**config.mk**
```make
export PLATFORM = ihp-sg13g2
export DESIGN_NAME = arbitro_memoria_dados
export DESIGN_NICKNAME = d
export VERILOG_FILES = /design/src/rtl/arbitro_memoria_dados.sv
export SDC_FILE = /design/constraint.sdc
export NUM_CORES = 1
export LEC_CHECK = 0
export ABC_AREA = 1
export BUFFER_PORTS_ARGS = -buffer_cell sg13g2_buf_2
export CAP_MARGIN = 20
export CORE_MARGIN = 20
export CORE_UTILIZATION = 53
export CTS_CLUSTER_DIAMETER = 200
export DETAILED_ROUTE_END_ITERATION = 12
export PLACE_DENSITY = 0.84
export SKIP_CTS_REPAIR_TIMING = 1
export SLEW_MARGIN = 25
export SYNTH_ARGS = -nofsm -noshare
export SYNTH_HDL_FRONTEND = slang
export SYNTH_SLANG_ARGS = --single-unit
```
**constraint.sdc**
```tcl
create_clock -name clock -period 7.2 [get_ports clock]
set_input_delay 1.44 -clock clock [delete_from_list [all_inputs] [get_ports clock]]
set_output_delay 1.44 -clock clock [all_outputs]
set_load 0.01 [all_outputs]
```
**src/rtl/arbitro_memoria_dados.sv**
```systemverilog
// arbitro_memoria_dados: shares one single-port data memory between the CPU
// datapath and the I/O/DMA port using req/ack handshakes on each side.
// Every service cycle drives one access onto the memory port. Read data is
// registered and returned together with a one-cycle ack.
// Optional macro ARB_PRIORIDADE_FIXA_CPU_EN: the CPU wins every tie (fixed
// priority). When the macro is not defined, ties are resolved round-robin
// against the last port served.
//
// state     | meaning
// OCIOSO    | no access on the memory port; arbitrate at every edge
// SERVE_CPU | latched CPU access driven onto the memory port (one cycle)
// SERVE_IO  | latched I/O access driven onto the memory port (one cycle)
module arbitro_memoria_dados #(
  parameter int LARGURA_DADO = 32,
  parameter int LARGURA_END  = 26,
  parameter int PROFUNDIDADE = 16
) (
  input  logic                    clock,
  input  logic                    reset,
  input  logic                    cpu_req,
  input  logic                    cpu_we,
  input  logic [LARGURA_END-1:0]  cpu_endereco,
  input  logic [LARGURA_DADO-1:0] cpu_dado_in,
  output logic                    cpu_ack,
  output logic [LARGURA_DADO-1:0] cpu_dado_out,
  output logic                    cpu_erro,
  input  logic                    io_req,
  input  logic                    io_we,
  input  logic [LARGURA_END-1:0]  io_endereco,
  input  logic [LARGURA_DADO-1:0] io_dado_in,
  output logic                    io_ack,
  output logic [LARGURA_DADO-1:0] io_dado_out,
  output logic                    io_erro,
  output logic [LARGURA_END-1:0]  mem_endereco,
  output logic                    mem_memWrite,
  output logic [LARGURA_DADO-1:0] mem_dado_Escrito,
  input  logic [LARGURA_DADO-1:0] mem_dado_Lido
);

  typedef enum logic [1:0] {
    OCIOSO    = 2'd0,
    SERVE_CPU = 2'd1,
    SERVE_IO  = 2'd2
  } estado_t;

  estado_t                 estado_q, estado_d;
  logic                    we_q, we_d;
  logic [LARGURA_END-1:0]  end_q, end_d;
  logic [LARGURA_DADO-1:0] dado_q, dado_d;
  logic                    cpu_ack_q, cpu_ack_d;
  logic                    cpu_erro_q, cpu_erro_d;
  logic [LARGURA_DADO-1:0] cpu_dado_out_q, cpu_dado_out_d;
  logic                    io_ack_q, io_ack_d;
  logic                    io_erro_q, io_erro_d;
  logic [LARGURA_DADO-1:0] io_dado_out_q, io_dado_out_d;

  logic serve_cpu, serve_io, em_faixa;
  logic cpu_eleg, io_eleg, ganha_cpu, ganha_io;

  assign serve_cpu = (estado_q == SERVE_CPU);
  assign serve_io  = (estado_q == SERVE_IO);
  assign em_faixa  = (end_q < LARGURA_END'(PROFUNDIDADE));

  // A port is not re-granted while it is being served (its req is still the
  // request in progress) nor while its ack is high.
  assign cpu_eleg = cpu_req & ~cpu_ack_q & ~serve_cpu;
  assign io_eleg  = io_req  & ~io_ack_q  & ~serve_io;

`ifdef ARB_PRIORIDADE_FIXA_CPU_EN
  assign ganha_cpu = cpu_eleg;
`else
  // ultimo: 0 = CPU served last, 1 = IO served last.
  logic ultimo_q, ultimo_d;

  assign ganha_cpu = cpu_eleg & (~io_eleg | ultimo_q);

  // Remember the port granted at this edge for the next tie.
  always_comb begin
    ultimo_d = ultimo_q;
    if (ganha_cpu)     ultimo_d = 1'b0;
    else if (io_eleg)  ultimo_d = 1'b1;
  end

  // Resets to IO so the CPU wins the first tie.
  always_ff @(posedge clock or posedge reset) begin
    if (reset) ultimo_q <= 1'b1;
    else       ultimo_q <= ultimo_d;
  end
`endif

  assign ganha_io = io_eleg & ~ganha_cpu;

  // Next state, latch of the granted request, and completion of the access.
  always_comb begin
    estado_d       = OCIOSO;
    we_d           = we_q;
    end_d          = end_q;
    dado_d         = dado_q;
    cpu_ack_d      = 1'b0;
    cpu_erro_d     = 1'b0;
    cpu_dado_out_d = cpu_dado_out_q;
    io_ack_d       = 1'b0;
    io_erro_d      = 1'b0;
    io_dado_out_d  = io_dado_out_q;

    if (serve_cpu) begin
      cpu_ack_d      = 1'b1;
      cpu_erro_d     = ~em_faixa;
      cpu_dado_out_d = em_faixa ? mem_dado_Lido : '0;
    end
    if (serve_io) begin
      io_ack_d      = 1'b1;
      io_erro_d     = ~em_faixa;
      io_dado_out_d = em_faixa ? mem_dado_Lido : '0;
    end

    if (ganha_cpu) begin
      estado_d = SERVE_CPU;
      we_d     = cpu_we;
      end_d    = cpu_endereco;
      dado_d   = cpu_dado_in;
    end else if (ganha_io) begin
      estado_d = SERVE_IO;
      we_d     = io_we;
      end_d    = io_endereco;
      dado_d   = io_dado_in;
    end
  end

  // State register.
  always_ff @(posedge clock or posedge reset) begin
    if (reset) estado_q <= OCIOSO;
    else       estado_q <= estado_d;
  end

  // Latched request and registered responses.
  always_ff @(posedge clock or posedge reset) begin
    if (reset) begin
      we_q           <= 1'b0;
      end_q          <= '0;
      dado_q         <= '0;
      cpu_ack_q      <= 1'b0;
      cpu_erro_q     <= 1'b0;
      cpu_dado_out_q <= '0;
      io_ack_q       <= 1'b0;
      io_erro_q      <= 1'b0;
      io_dado_out_q  <= '0;
    end else begin
      we_q           <= we_d;
      end_q          <= end_d;
      dado_q         <= dado_d;
      cpu_ack_q      <= cpu_ack_d;
      cpu_erro_q     <= cpu_erro_d;
      cpu_dado_out_q <= cpu_dado_out_d;
      io_ack_q       <= io_ack_d;
      io_erro_q      <= io_erro_d;
      io_dado_out_q  <= io_dado_out_d;
    end
  end

  // Write enable comes straight from the state so reset removes it at once.
  assign mem_memWrite     = (serve_cpu | serve_io) & we_q & em_faixa;
  assign mem_endereco     = end_q;
  assign mem_dado_Escrito = dado_q;

  assign cpu_ack      = cpu_ack_q;
  assign cpu_erro     = cpu_erro_q;
  assign cpu_dado_out = cpu_dado_out_q;
  assign io_ack       = io_ack_q;
  assign io_erro      = io_erro_q;
  assign io_dado_out  = io_dado_out_q;

endmodule

```
Yosys cells after proc, flatten, opt, wreduce, memory -nomap -nowiden
Index checks and enable logic that the tools add are counted.
{"block": "classes", "reduce_logical": 2, "n_bitwise": 17, "order_cmp": 1, "eq_ne": 2, "muxes": 15}
{"cell": "2-to-1 mux 32 bit", "n": 3}
{"cell": "2-to-1 mux 26 bit", "n": 2}
{"cell": "less-than comparator 26 x 5 -> 1 bit, second input constant", "n": 1}
{"cell": "bitwise AND 1 bit", "n": 8}
{"cell": "2-to-1 mux 1 bit", "n": 8}
{"cell": "inverter 1 bit", "n": 7}
{"cell": "2-to-1 mux 2 bit", "n": 2}
{"cell": "nonzero test 2 bit", "n": 2}
{"cell": "equality test 2 x 1 -> 1 bit, second input constant", "n": 1}
{"cell": "equality test 2 bit, second input constant", "n": 1}
{"cell": "OR 1 bit", "n": 2}
{"block": "totals", "output_inout_bits": 127, "regBits": 130, "in_bits": 154, "elab_cells": 48}

Longest topological paths before layout
{"block": "logic_depth", "word_depth": 10, "depth_mapped": 10, "mapped_depth_nobuf": 7}

Worst setup path before layout
OpenSTA, ideal clock, no wires.
{"block": "synth_path", "path_kind": "flip-flop to output port", "start": "register end_q[13], in the netlist mem_endereco[13]", "end": "output port mem_memWrite", "n_path_buf": 2, "t_arrival_ns": 0.787, "slack_ns": 4.973, "required_time_ns": 5.760, "stages_incl_launch_ff": 10, "path_cell_list": "dfrbpq_1 nor2_1 nand2_1 nor2_1 nand2_1 nor2b_2 buf_8 buf_8 nand2_1 a21oi_1"}
{"block": "synth_via", "elab_chain_cells": 2}
{"item": "start, declared", "line_no": "48", "rtl": "logic [LARGURA_END-1:0] end_q, end_d;"}
{"item": "start signal, assigned", "line_no": "150", "rtl": "end_q <= end_d;"}
{"item": "less-than comparator 26 x 5 -> 1 bit", "line_no": "62", "rtl": "assign em_faixa = (end_q < LARGURA_END'(PROFUNDIDADE));"}
{"item": "bitwise AND 1 bit", "line_no": "162", "rtl": "assign mem_memWrite = (serve_cpu | serve_io) & we_q & em_faixa;"}
{"item": "end, declared", "line_no": "35", "rtl": "output logic mem_memWrite,"}
Every way passes these cells.

==> flow_summary.toml <==
[drt]
vias = 5789
drt_wl_total_um = 30300
wl_metal4_um = 1290
dr_wl_metal3_um = 13400
viasPerCell = 5.71
drtPass1Iterations = 5
drc = 0
drt_iter0_drc = 304
wl_per_cell_um = 29.9
metal2_length_um = 15600
drtAntennaViolNets = 0

[power]
finalPower_uw = 2790
cellLeakagePower_uw = 0.456
p_per_area_nw_per_um2 = 186
ir_worst_vdd_mv = 3.50

[placed_design]
dpl.hpwl_um = 24100
numPortBuffers = 280
gp_congestion = 0.630
dp.cells = 962

[clock_tree]
root_buffer = "buf_8"
path_clk_slew_ps = 20
clock_latency_ps = 360
cts_tree = "built"
htree_levels = 5
clock-sinks = 130
cts_buffers = 49
cts_buffer_depth = 3

[global_route]
grt_max_degree = 17
grt_pass1_wl_um = 44100
antenna_found_initial = 0
overflow = 0
grt_usage = 0.116
grt_pass1_vias = 5908

[logic_synthesis]
synth_cell_type_count = 20
yosysWarnings = 1
postSynthAreaPerCell_um2 = 17.3
yosys.area.top_type = "dfrbpq_1"
ys_ff_latch = 130
synth_common_cells = "nand2_1, nand3_1, dfrbpq_1"
syn_inst = 650
seq_area_frac_synth = 0.567
synthFlopType = "dfrbpq_1"
syn_nets = 804
netlist_area_um2 = 11200
synthTopCellsByArea = "dfrbpq_1, nand3_1, nand2_1, nand2_2, buf_16"
yosysMostFrequentCell = "nand2_1"
synth_top_area_share = 0.567

[critical_path]
crit_type = "in2async"
crit_start = "reset"
endpoint_kind = "asynchronous set/reset pin"
cp-start-kind = "primary input"
r2r_start = "estado_q[0]"
cp.required_ps = 7370
rrSetupSlack_ps = 5390
path_max_fanout = 8
critPathArrivalTime_ps = 2830

[sta]
whs_ps = 292
clock_skew_ps = 9.23
rsz0062_at_grt = "no"
worst_pin_slew_ps = 407
finalSetupTns_ps = 0
setup_viol = 0
fin_crit_sh = 0.369
slew_headroom = 0.838
fin_crit_ps = 2660
drv_fanout = 1
max_freq_mhz = 377
final_hold_viol_count = 0
maxSlewViolCount = 0

[die]
die_y_um = 186
coreArea_um2 = 20300
die_area_um2 = 34400
die_x_um = 186
io_pins = 281
num_rows = 37
tap_cells = 0
start_util = 0.554

[layout]
finalNonFillerCells = 1013
fin_util = 0.741
drive_gt1_frac = 0.390
syn2layout_area_growth_pct = 33.7
ff_latch_area_um2 = 6370
num_antenna_cells = 0
filler_cell_count = 874
nets = 1167
multiInputGateArea_um2 = 3950

[min_path]
hold_class = "reg2reg"
worstHoldStart = "io_dado_out[29]"

[run_status]
outcome = "finished, violations left"
violations = "fanout limit"

[run]
maxCapViolCount = 0
[state kept, by name (all words and copies together), names as in the netlist]
| name | flops |
|---|---|
| cpu_dado_out | 32 |
| io_dado_out | 32 |
| mem_dado_Escrito | 32 |
| mem_endereco | 26 |
| estado_q | 2 |
| cpu_ack | 1 |
| cpu_erro | 1 |
| io_ack | 1 |
| io_erro | 1 |
| ultimo_q | 1 |
| we_q | 1 |
[cells by family after synthesis]
family	count (synthesis)	synth area share
AND/OR/NAND/NOR	459	0.348
flip-flops	130	0.567
buffers and inverters	58	0.0811
AO/OA/AOI/OAI	3	0.00323
[final cells by class]
type,count,area share
clock buffer,49,0.100
clock inverter,2,0.000725
inverter,8,0.00326
multi-input combinational,462,0.263
sequential,130,0.424
timing repair buffer,362,0.209
[cells in the final DEF (no fill, tap or decap), drive strengths merged]
cell type | netlist | layout
inv | 8 | 10
nand2 | 255 | 255
nand4 | 1 | 1
a21oi | 2 | 2
nor2b | 3 | 3
buf | 50 | 411
a21o | 1 | 1
nor3 | 1 | 1
nand3 | 183 | 183
nor2 | 16 | 16
dfrbpq | 130 | 130
[path summary, 6_finish.rpt]
path,cells after the start,end
max reg2reg,10,mem_endereco[6]
max,8,cpu_dado_out[14]
max in group clock,7,mem_memWrite
min,2,io_dado_out[29]
min reg2reg,2,io_dado_out[29]
min in group asynchronous,2,mem_dado_Escrito[12]
[routing by layer]
metal / vias to the layer above / part of all wire / track usage
Metal1: 2965 / - / -
Metal2: 2645 / 0.52 / 0.295
Metal3: 179 / 0.44 / 0.180
Metal4: 0 / 0.043 / 0.00408
Metal5: - / 0 / 0
[per-stage QoR]
stage	instance area, um2	setup WS [ps]
final	15000	4540
after global routing	15000	4400
after CTS	15000	4530
after detailed placement	13500	4170
after global placement	13500	4270
after floorplan	11200	3330
[power breakdown]
part           total (uW)  internal, uW  switching [uW]
sequential           1290          1220            70.5
combinational         581           227             354
clock                 919           658             261
total                2790          2110             685
[worst max-delay path, cell delays in order]
cell	delay [ps]
buf_2	60
inv_1	80
buf_1	140
buf_1	190
buf_1	180
buf_1	220
buf_1	240
buf_1	270
No activity file was read; power rests on OpenSTA's default activity.
